--- config.mk ---
export PLATFORM = ihp-sg13g2
export DESIGN_NAME = bit_scan_seq
export DESIGN_NICKNAME = d
export VERILOG_FILES = /design/src/rtl/bit_scan_pkg.sv /design/src/rtl/bit_scan_seq_msb_index.sv /design/src/rtl/bit_scan_seq.sv
export SDC_FILE = /design/constraint.sdc
export NUM_CORES = 1
export LEC_CHECK = 0
export BUFFER_PORTS_ARGS = -buffer_cell sg13g2_buf_2
export CAP_MARGIN = 20
export CORE_UTILIZATION = 40
export CTS_BUF_LIST = sg13g2_buf_16
export DETAILED_ROUTE_END_ITERATION = 16
export HOLD_SLACK_MARGIN = 0.02
export PLACE_DENSITY = 0.64
export SYNTH_ARGS = -nofsm -noshare
export SYNTH_HDL_FRONTEND = slang
export SYNTH_HIERARCHICAL = 1
export SYNTH_SLANG_ARGS = --single-unit
--- constraint.sdc ---
create_clock -name clk -period 1.97 [get_ports clk]
set_clock_uncertainty 0.05 [all_clocks]
set_input_delay 0.394 -clock clk [delete_from_list [all_inputs] [get_ports clk]]
set_output_delay 0.394 -clock clk [all_outputs]
set_load 0.005 [all_outputs]
--- src/rtl/bit_scan_pkg.sv ---
// Shared constants and state encoding for the bit_scan_seq set-bit enumerator.
package bit_scan_pkg;

    localparam int WORD = 16;
    localparam int IDX  = 4;
    localparam int CNT  = 5;

    typedef enum logic {
        IDLE = 1'b0,
        SCAN = 1'b1
    } state_t;

endpackage

--- src/rtl/bit_scan_seq_msb_index.sv ---
// msb_index: combinational priority encoder giving the highest set bit of a word
// and whether exactly one bit is set.
module msb_index
    import bit_scan_pkg::*;
(
    input  logic [WORD-1:0] i_rem,
    output logic [IDX-1:0]  o_index,
    output logic            o_one_left
);

    // Later (higher) set bits overwrite earlier ones, so the MSB wins.
    always_comb begin
        o_index = {IDX{1'b0}};
        for (int i = 0; i < WORD; i++) begin
            if (i_rem[i]) begin
                o_index = IDX'(i);
            end else begin
                o_index = o_index;
            end
        end
    end

    // Power-of-two test: clearing the lowest set bit leaves nothing.
    always_comb begin
        o_one_left = (i_rem != {WORD{1'b0}}) &&
                     ((i_rem & (i_rem - {{(WORD-1){1'b0}}, 1'b1})) == {WORD{1'b0}});
    end

endmodule

--- src/rtl/bit_scan_seq.sv ---
// bit_scan_seq: emits the index of every set bit of a 16-bit word, MSB first.
// Optional out_count port and set-bit counter are enabled by BITSCAN_COUNT_EN.
module bit_scan_seq
    import bit_scan_pkg::*;
(
    input  logic            clk,
    input  logic            reset,
    input  logic            in_valid,
    output logic            in_ready,
    input  logic [WORD-1:0] in_word,
    output logic            out_valid,
    input  logic            out_ready,
    output logic [IDX-1:0]  out_index,
    output logic            out_last,
    output logic            out_none
`ifdef BITSCAN_COUNT_EN
   ,output logic [CNT-1:0]  out_count
`endif
);

    state_t          r_state;
    state_t          w_state_nxt;
    logic [WORD-1:0] r_rem;
    logic [WORD-1:0] w_rem_nxt;
    logic [IDX-1:0]  w_msb_idx;
    logic            w_one_left;
    logic            w_rem_zero;
    logic            w_scan;
    logic            w_handshake;

    msb_index u_msb_index (
        .i_rem      (r_rem),
        .o_index    (w_msb_idx),
        .o_one_left (w_one_left)
    );

    assign w_scan      = (r_state == SCAN);
    assign w_rem_zero  = (r_rem == {WORD{1'b0}});
    assign w_handshake = w_scan & out_ready;

    // State and remaining-mask registers.
    always_ff @(posedge clk or posedge reset) begin
        if (reset) begin
            r_state <= IDLE;
            r_rem   <= {WORD{1'b0}};
        end else begin
            r_state <= w_state_nxt;
            r_rem   <= w_rem_nxt;
        end
    end

    // Next state: accept in IDLE, leave SCAN on the handshake of the last beat.
    always_comb begin
        w_state_nxt = r_state;
        w_rem_nxt   = r_rem;
        case (r_state)
            IDLE: begin
                if (in_valid) begin
                    w_state_nxt = SCAN;
                    w_rem_nxt   = in_word;
                end else begin
                    w_state_nxt = IDLE;
                end
            end
            SCAN: begin
                if (out_ready) begin
                    w_rem_nxt = r_rem & ~({{(WORD-1){1'b0}}, 1'b1} << w_msb_idx);
                    if (w_one_left || w_rem_zero) begin
                        w_state_nxt = IDLE;
                    end else begin
                        w_state_nxt = SCAN;
                    end
                end else begin
                    w_state_nxt = SCAN;
                end
            end
            default: begin
                w_state_nxt = IDLE;
                w_rem_nxt   = {WORD{1'b0}};
            end
        endcase
    end

    // Outputs are decoded from registered state, so they hold through stalls.
    always_comb begin
        in_ready  = ~w_scan;
        out_valid = w_scan;
        if (w_scan) begin
            out_index = w_msb_idx;
            out_last  = w_one_left | w_rem_zero;
            out_none  = w_rem_zero;
        end else begin
            out_index = {IDX{1'b0}};
            out_last  = 1'b0;
            out_none  = 1'b0;
        end
    end

`ifdef BITSCAN_COUNT_EN
    logic [CNT-1:0] r_cnt;

    // Handshake counter; 5 bits so a full word reports 16 without wrapping.
    always_ff @(posedge clk or posedge reset) begin
        if (reset) begin
            r_cnt <= {CNT{1'b0}};
        end else if (r_state == IDLE && in_valid) begin
            r_cnt <= {CNT{1'b0}};
        end else if (w_handshake) begin
            r_cnt <= r_cnt + {{(CNT-1){1'b0}}, 1'b1};
        end else begin
            r_cnt <= r_cnt;
        end
    end

    // The last beat counts itself; a zero word reports 0.
    always_comb begin
        if (w_scan && w_one_left) begin
            out_count = r_cnt + {{(CNT-1){1'b0}}, 1'b1};
        end else begin
            out_count = {CNT{1'b0}};
        end
    end
`endif

endmodule

==> impl_metrics.json, run 1 <==
{
  "status": "completed",
  "synth_comb_area_leader": "simple AND/OR/NAND/NOR gates",
  "cellPowerDensity_nw_per_um2": 843,
  "gr-total-overflow": 0,
  "cts.sinks": 17,
  "layout_common_cells": "buf_2, nand2_1, o21ai_1, dfrbpq_1, inv_1",
  "dp_slack_ns": 0.313,
  "metal2Wirelength_um": 2500,
  "rsz0062_at_grt": "false",
  "grt_max_degree": 9,
  "drv_slew": 0,
  "grt_util_all_layers": 0.0632,
  "well_tap_count": 0,
  "ys_top_cells_by_area": "dfrbpq_1, nand2_1, o21ai_1, a22oi_1, a21oi_1",
  "core_area_sq_um": 4930,
  "fanout_violations": 0,
  "clkTransAtPathRegs_ns": 0.02,
  "arrival_ns": 1.37,
  "place_area_sq_um": 2390,
  "grt_pass1_vias": 1236,
  "final_layout_size_suffix_gt1_frac": 0.184,
  "max_clock_freq_mhz": 552,
  "root_buffer": "buf_16",
  "yosys_register_bits": 17,
  "design.die.area_sq_um": 11600,
  "cts_buffers": 5,
  "ys_warn_count": 4,
  "ys_seq_area_frac": 0.392,
  "design_area_sq_um": 2630,
  "die_h_um": 108,
  "postCtsSetupBuffers": 0,
  "place_inst": 188,
  "gp_congestion": 0.480,
  "antenna_found_initial": 0,
  "netSwitchingPower_uw": 771,
  "wl_metal4_um": 225,
  "setup_slack_ns": 0.158,
  "critPathCaptureType": "output port",
  "cts_resized": 0,
  "layoutNonFillerInstCount": 196,
  "maxCapViolations": 0,
  "buffer_ports.inserted": 27,
  "diodes": 0,
  "drtIter0Drc": 139,
  "cp.required_ns": 1.53,
  "power.static_leakage_uw": 0.156,
  "synthMuxAreaShare": 0.00853,
  "fin_crit_ns": 1.81,
  "critical_path_class": "reg -> out",
  "synthXorXnorAreaFrac": 0.00683,
  "fin_crit_sh": 0.920,
  "ys_dominant_reg_cell": "dfrbpq_1",
  "seqPwrFrac": 0.366,
  "synth_nets": 175,
  "crit_fanout": 6,
  "top_layer": "Metal5",
  "grt_pass1_wl_um": 7720,
  "ir_worst_vdd_mv": 7.86,
  "syn_to_final_growth_pct": 23.8,
  "vias": 1250,
  "wl_metal3_um": 2040,
  "dr.pass1.iters": 4,
  "row_count": 18,
  "synth_compound_area_frac": 0.221,
  "cts_tree": "done",
  "initial_core_util": 0.431,
  "final_common_cell": "buf_2",
  "clock_latency_ns": 0.13,
  "drtAntennaViolNets": 0,
  "dp_hpwl_um": 3780,
  "r2r_slack_ns": 0.49,
  "vias_per_cell": 6.38,
  "wl_per_cell_um": 24.3,
  "yosys.cell_types.count": 32,
  "tightest_slew_ns": 0.235,
  "critPathLaunchType": "flop",
  "htree_num_levels": 2,
  "internal-power_uw": 1450,
  "hold_viol": 0,
  "die_w_um": 108,
  "pin_count": 28,
  "syn-instance-count": 155,
  "nets": 215,
  "drc": 0,
  "clock_path_buffers": 2,
  "clock_power_share": 0.224,
  "drt_wl_total_um": 4770,
  "synth_top_cell_by_area": "dfrbpq_1",
  "hp-class": "reg -> reg",
  "setup_viol": 0,
  "cts_hold_buf": 0,
  "synth-simple-area-share": 0.312,
  "comb_power_share": 0.410,
  "avgSynthCellArea_sq_um": 13.7,
  "synth_top_area_frac": 0.392,
  "syn_area_sq_um": 2130,
  "slew_headroom": 0.906,
  "setup_tns_ns": 0,
  "p_sw_frac": 0.347
}
-- cell usage after synthesis, drive strengths merged, types with 4 or more instances --
cell type  number
or4             4
dfrbpq         17
a21oi          12
a22oi          13
and2            6
inv            13
o21ai          17
nor3            6
buf             4
nand2          24
nor2b           5
a21o            4
or2             5
nor2            9
-- layout make-up --
cell class / instances / area, sq um
timing repair buffer: 37 / 318
inverter: 13 / 72.6
sequential: 17 / 833
multi-input combinational: 121 / 1170
fill: 304 / 2300
clock inverter: 3 / 16.3
clock buffer: 5 / 227
-- worst paths after layout --
kind / start / cells past startpoint / end
max: r_rem[1] / 7 / out_last
min: r_rem[10] / 2 / r_rem[10]
max reg2reg: r_rem[5] / 9 / r_rem[3]
min reg2reg: r_rem[10] / 2 / r_rem[10]
max in group asynchronous: reset / 3 / r_rem[15]
min in group asynchronous: reset / 2 / r_rem[1]
-- power groups by stage --
stage | registers (uW) | logic, uW | clock network, uW
after detailed placement | 813 | 901 | 0
after global placement | 808 | 900 | 0
after global routing | 835 | 1020 | 519
after CTS | 810 | 912 | 501
final | 812 | 910 | 498
after floorplan | 780 | 638 | 0
-- cells by family after synthesis --
kind of cell	count (synthesis)
AOI/OAI and AO/OA	47
xor gates and xnor gates	1
buffers and inverters	17
DFF	17
muxes	1
and+or+nand+nor	72
-- registers in the layout, indices dropped and copies added, names as in the netlist --
register,cells
out_valid,1
r_rem,16
-- worst max-delay path: stages (launching register included) --
cell      delay, ns
dfrbpq_1       0.22
or4_1          0.24
or4_1          0.21
or3_1          0.14
a22oi_1        0.08
and4_1         0.16
a21o_1         0.11
buf_2          0.07
-- per-layer routing --
metal   track usage  vias to the layer above
Metal1            -                      648
Metal2        0.165                      559
Metal3       0.0927                       41
Metal4      0.00424                        2
Metal5            0                        -
-- per-stage QoR --
stage,util,hold WS [ns],power (uW)
after floorplan,-,0.243,1420
after global placement,0.485,0.235,1710
after detailed placement,0.485,0.254,1710
after CTS,0.534,0.259,2220
after global routing,0.534,0.271,2380
final,0.534,0.258,2220
No activity file was read; power rests on OpenSTA's default activity.
==> run 2: changes to the inputs <==
Settings changed: CTS_BUF_LIST sg13g2_buf_16 to sg13g2_buf_2, CTS_CLUSTER_SIZE set to 5, PLACE_DENSITY 0.64 to unset, PLACE_DENSITY_LB_ADDON set to 0.2.
==> run 2 against run 1 <==
Compared with the run above:
- global-route usage hardly changed
- design area down 4.8%
- highest routed layer is now Metal4
- wire length grew 3.6%
- final cell count is 3.1% higher
- non-clock buffer count increased by 6
- clock power is 72% lower
- maximum frequency fell by 3.4%
- largest power group unchanged
- sequential share of layout area grew 1.8 points
- count of clock-buffer cells in the layout unchanged
- critical path depth stayed put
- combinational power grew 3.1%
- die area is the same
==> impl_metrics.json, run 2 (synthesis gave the netlist of run 1 again) <==
{
  "well_tap_count": 0,
  "hold_viol": 0,
  "fin_crit_sh": 0.952,
  "place_inst": 189,
  "pin_count": 28,
  "drtAntennaViolNets": 0,
  "r2r_slack_ns": 0.48,
  "hp-class": "reg -> reg",
  "gr-total-overflow": 0,
  "tightest_slew_ns": 0.240,
  "critical_path_class": "reg -> out",
  "drt_wl_total_um": 4940,
  "final_layout_size_suffix_gt1_frac": 0.198,
  "cellPowerDensity_nw_per_um2": 752,
  "layoutNonFillerInstCount": 202,
  "power.static_leakage_uw": 0.160,
  "drtIter0Drc": 138,
  "layout_common_cells": "buf_2, nand2_1, o21ai_1",
  "root_buffer": "buf_2",
  "grt_pass1_wl_um": 7800,
  "buffer_ports.inserted": 27,
  "cts_tree": "done",
  "drc": 0,
  "die_w_um": 108,
  "grt_pass1_vias": 1268,
  "clkTransAtPathRegs_ns": 0.06,
  "dr.pass1.iters": 4,
  "maxCapViolations": 0,
  "cts_buffers": 5,
  "wl_metal4_um": 155,
  "slew_headroom": 0.904,
  "design.die.area_sq_um": 11600,
  "final_common_cell": "buf_2",
  "fanout_violations": 0,
  "ir_worst_vdd_mv": 8.41,
  "status": "completed",
  "arrival_ns": 1.43,
  "drv_slew": 0,
  "crit_fanout": 6,
  "antenna_found_initial": 0,
  "largest_reg_flops": 16,
  "vias": 1288,
  "nets": 221,
  "clock_latency_ns": 0.20,
  "fin_crit_ns": 1.88,
  "initial_core_util": 0.431,
  "critPathLaunchType": "flop",
  "max_clock_freq_mhz": 533,
  "die_h_um": 108,
  "grt_max_degree": 9,
  "clock_path_buffers": 2,
  "diodes": 0,
  "top_layer": "Metal4",
  "setup_viol": 0,
  "syn_to_final_growth_pct": 17.9,
  "vias_per_cell": 6.38,
  "dp_hpwl_um": 3820,
  "gp_congestion": 0.471,
  "core_area_sq_um": 4930,
  "htree_num_levels": 2,
  "holdWs_ns": 0.246,
  "cts.sinks": 17,
  "wl_metal3_um": 2120,
  "regMostFlops": "r_rem",
  "cp.required_ns": 1.53,
  "critPathCaptureType": "output port",
  "row_count": 18,
  "wl_per_cell_um": 24.5,
  "grt_util_all_layers": 0.0631,
  "metal2Wirelength_um": 2670
}
run 2: metal layers:
metal   up-vias  GRT usage
Metal4        0          0
Metal5        -          0
Metal1      653          -
Metal2      593      0.164
Metal3       42     0.0963
run 2: critical path: stages, from the launching register on:
cell and delay, ns:
dfrbpq_2 0.22, or4_1 0.22, or4_1 0.23, or3_1 0.14, a22oi_1 0.08, and4_1 0.16
a21o_1 0.11, buf_2 0.07
run 2: metrics by stage:
stage               total power (uW)  utilization  cell area (sq um)  setup WS, ns  TNS, ns
CTS                             1850        0.499               2460        0.0491        0
global route                    2040        0.508               2510       -0.0106  -0.0106
global placement                1710        0.486               2400         0.344        0
detailed placement              1720        0.486               2400         0.286        0
floorplan                       1420            -               2130         0.455        0
finish                          1890        0.508               2510        0.0945        0
run 2: cell type report:
| cell class | instances | area, sq um |
|---|---|---|
| clock buffer | 5 | 45.4 |
| clock inverter | 3 | 16.3 |
| fill | 305 | 2420 |
| inverter | 13 | 72.6 |
| multi-input combinational | 121 | 1170 |
| sequential | 17 | 838 |
| timing repair buffer | 43 | 361 |
run 2: final timing paths:
kind / cells past startpoint / to / startpoint
max: 7 / out_last / r_rem[2]
min: 2 / r_rem[10] / r_rem[10]
max reg2reg: 7 / r_rem[5] / r_rem[9]
min reg2reg: 2 / r_rem[10] / r_rem[10]
max in group asynchronous: 3 / r_rem[9] / reset
min in group asynchronous: 2 / r_rem[1] / reset
run 2: repair_timing:
action / CTS / global route
hold endpoints to repair: 0 / 0
setup endpoints to repair: 0 / 1
hold buffers: 0 / 0
gates resized for setup: 0 / 4
setup buffers: 0 / 5
run 2: where the power goes:
group	internal, uW	switching, uW	total [uW]
combinational	407	531	938
sequential	681	128	810
clock	54.9	83.4	138
==> run 3: changes to the inputs <==
Settings changed: ABC_AREA set to 1.
Clock period 1.97 ns to 2.18 ns, I/O delays scaled along.
==> run 3 against run 2 <==
Compared with the run above:
- clock power shrank 9%
- synthesized cell count grew 25%
- largest power group unchanged
- area after synthesis grew 8.4%
- first-iteration DRC count shrank 50%
- core utilization shrank 2.8 points
- hold slack gained 0.036 ns
- total power shrank 7.7%
- highest routed layer unchanged
- count of clock-buffer cells in the layout is the same
- worst setup slack gained 0.26 ns
==> impl_metrics.json, run 3 <==
{
  "crit_fanout": 5,
  "fin_crit_sh": 0.839,
  "hold_viol": 0,
  "initial_core_util": 0.426,
  "syn_to_final_growth_pct": 12.9,
  "cts_buffers": 5,
  "ys_warn_count": 4,
  "grt_use_metal4": 0,
  "setup_viol": 0,
  "ys_dominant_reg_cell": "dfrbpq_1",
  "seqPwrFrac": 0.398,
  "netSwitchingPower_uw": 746,
  "clock_power_share": 0.072,
  "hp-class": "reg -> reg",
  "wl_per_cell_um": 20.7,
  "cts_hold_buf": 0,
  "cts_tree": "done",
  "cts.sinks": 17,
  "crit_path_end": "out_last",
  "drv_slew": 0,
  "vias": 1326,
  "grt_max_degree": 9,
  "comb_power_share": 0.530,
  "gr-total-overflow": 0,
  "reg2reg_from": "r_rem[9]",
  "grt_pass1_wl_um": 8180,
  "synth_top_area_frac": 0.361,
  "row_count": 19,
  "well_tap_count": 0,
  "gp_congestion": 0.510,
  "clock_latency_ns": 0.19,
  "reg2reg_to": "r_rem[5]",
  "final_common_cell": "inv_1",
  "critPathCaptureType": "output port",
  "tightest_slew_ns": 0.292,
  "grt_util_metal3": 0.0980,
  "largest_reg_flops": 16,
  "drtIter0Drc": 69,
  "ys_seq_area_frac": 0.361,
  "synth_nets": 213,
  "cp-startpoint": "r_rem[1]",
  "root_buffer": "buf_2",
  "yosys_register_bits": 17,
  "arrival_ns": 1.34,
  "fin_crit_ns": 1.83,
  "diodes": 0,
  "p_sw_frac": 0.429,
  "htree_num_levels": 2,
  "nets": 250,
  "grt_pass1_vias": 1341,
  "use_metal2": 0.148,
  "final_layout_size_suffix_gt1_frac": 0.195,
  "max_clock_freq_mhz": 547,
  "internal-power_uw": 994,
  "cts_resized": 0,
  "die_h_um": 111,
  "critical_path_class": "reg -> out",
  "avgSynthCellArea_sq_um": 11.9,
  "postCtsSetupBuffers": 0,
  "pin_count": 28,
  "fanout_violations": 0,
  "grt_util_all_layers": 0.0599,
  "cp.required_ns": 1.69,
  "antenna_found_initial": 0,
  "syn_area_sq_um": 2300,
  "design.die.area_sq_um": 12300,
  "syn-instance-count": 193,
  "r2r_slack_ns": 0.64,
  "power.static_leakage_uw": 0.183,
  "maxCapViolations": 0,
  "ys_top_cells_by_area": "dfrbpq_1, inv_1, nor2_1, nand2_1, o21ai_1",
  "ir_worst_vdd_mv": 11.4,
  "setup_tns_ns": 0,
  "die_w_um": 111,
  "regMostFlops": "r_rem",
  "slew_headroom": 0.884,
  "layout_common_cells": "inv_1, buf_2, nor2_1",
  "status": "completed",
  "drt_wl_total_um": 4790,
  "buffer_ports.inserted": 27,
  "worstRegToRegCells": 8,
  "synth_top_cell_by_area": "dfrbpq_1",
  "yosys.cell_types.count": 25,
  "cellPowerDensity_nw_per_um2": 669,
  "holdWs_ns": 0.282,
  "clkTransAtPathRegs_ns": 0.06,
  "critPathLaunchType": "flop",
  "dr.pass1.iters": 4,
  "rsz0062_at_grt": "false",
  "drtAntennaViolNets": 0,
  "synth_most_common_cell": "inv_1",
  "grt_most_used_layer": "Metal2",
  "clock_path_buffers": 2,
  "drc": 0,
  "core_area_sq_um": 5410,
  "synth_commonest_cells": "inv_1, nor2_1, nand2_1, o21ai_1, dfrbpq_1",
  "dp_hpwl_um": 4010,
  "vias_per_cell": 5.74
}
-- run 3: per-layer routing --
layer	vias up	wire length, um
Metal4	0	182
Metal5	-	0
Metal3	39	2180
Metal2	577	2420
Metal1	710	-
-- run 3: kinds of logic after synthesis --
logic type      after synthesis  share of synthesized area
simple gates                 89                      0.324
xor+xnor                      1                    0.00630
compound gates               39                      0.177
flops                        17                      0.361
buf+inv                      47                      0.131
-- run 3: critical path, cell delays in order, from the launching register on --
cell and delay (ns):
dfrbpq_1 0.25, nor2_2 0.11, nand2_2 0.10, inv_2 0.05
nand2_2 0.07, nor2_1 0.08, xnor2_1 0.08, a21oi_1 0.07
nor2b_1 0.12, nand2_1 0.08, nand2_1 0.05, buf_2 0.08
-- run 3: how the worst min path moves through the flow --
stage	start	endpoint	depth (start not counted)
global placement	r_rem[2]	r_rem[2]	2
finish	r_rem[14]	r_rem[14]	2
CTS	r_rem[14]	r_rem[14]	2
global route	r_rem[2]	r_rem[2]	2
floorplan	r_rem[14]	r_rem[14]	2
detailed placement	r_rem[14]	r_rem[14]	2
-- run 3: area by class of cell --
class                           count  area [sq um]
Timing Repair Buffer               34           296
Clock buffer                        5          45.4
Fill cell                         353          2810
Clock inverter                      3          16.3
Inverter                           43           241
Multi-Input combinational cell    129          1170
Sequential cell                    17           833
-- run 3: power groups by stage --
| stage | registers (uW) | clock network, uW | logic [uW] |
|---|---|---|---|
| after floorplan | 673 | 0 | 667 |
| after global placement | 699 | 0 | 925 |
| after detailed placement | 700 | 0 | 913 |
| after CTS | 692 | 130 | 920 |
| after global routing | 706 | 144 | 1050 |
| final | 692 | 125 | 923 |
-- run 3: through the flow --
stage / total power, uW / std cells / worst slack [ns] / utilization / area [sq um]
2_1_floorplan: 1340 / 193 / 0.800 / - / 2300
3_3_place_gp: 1620 / 223 / 0.553 / 0.469 / 2540
3_5_place_dp: 1610 / 223 / 0.578 / 0.469 / 2540
4_1_cts: 1740 / 231 / 0.337 / 0.481 / 2600
5_1_grt: 1900 / 231 / 0.149 / 0.481 / 2600
6_report: 1740 / 231 / 0.351 / 0.481 / 2600
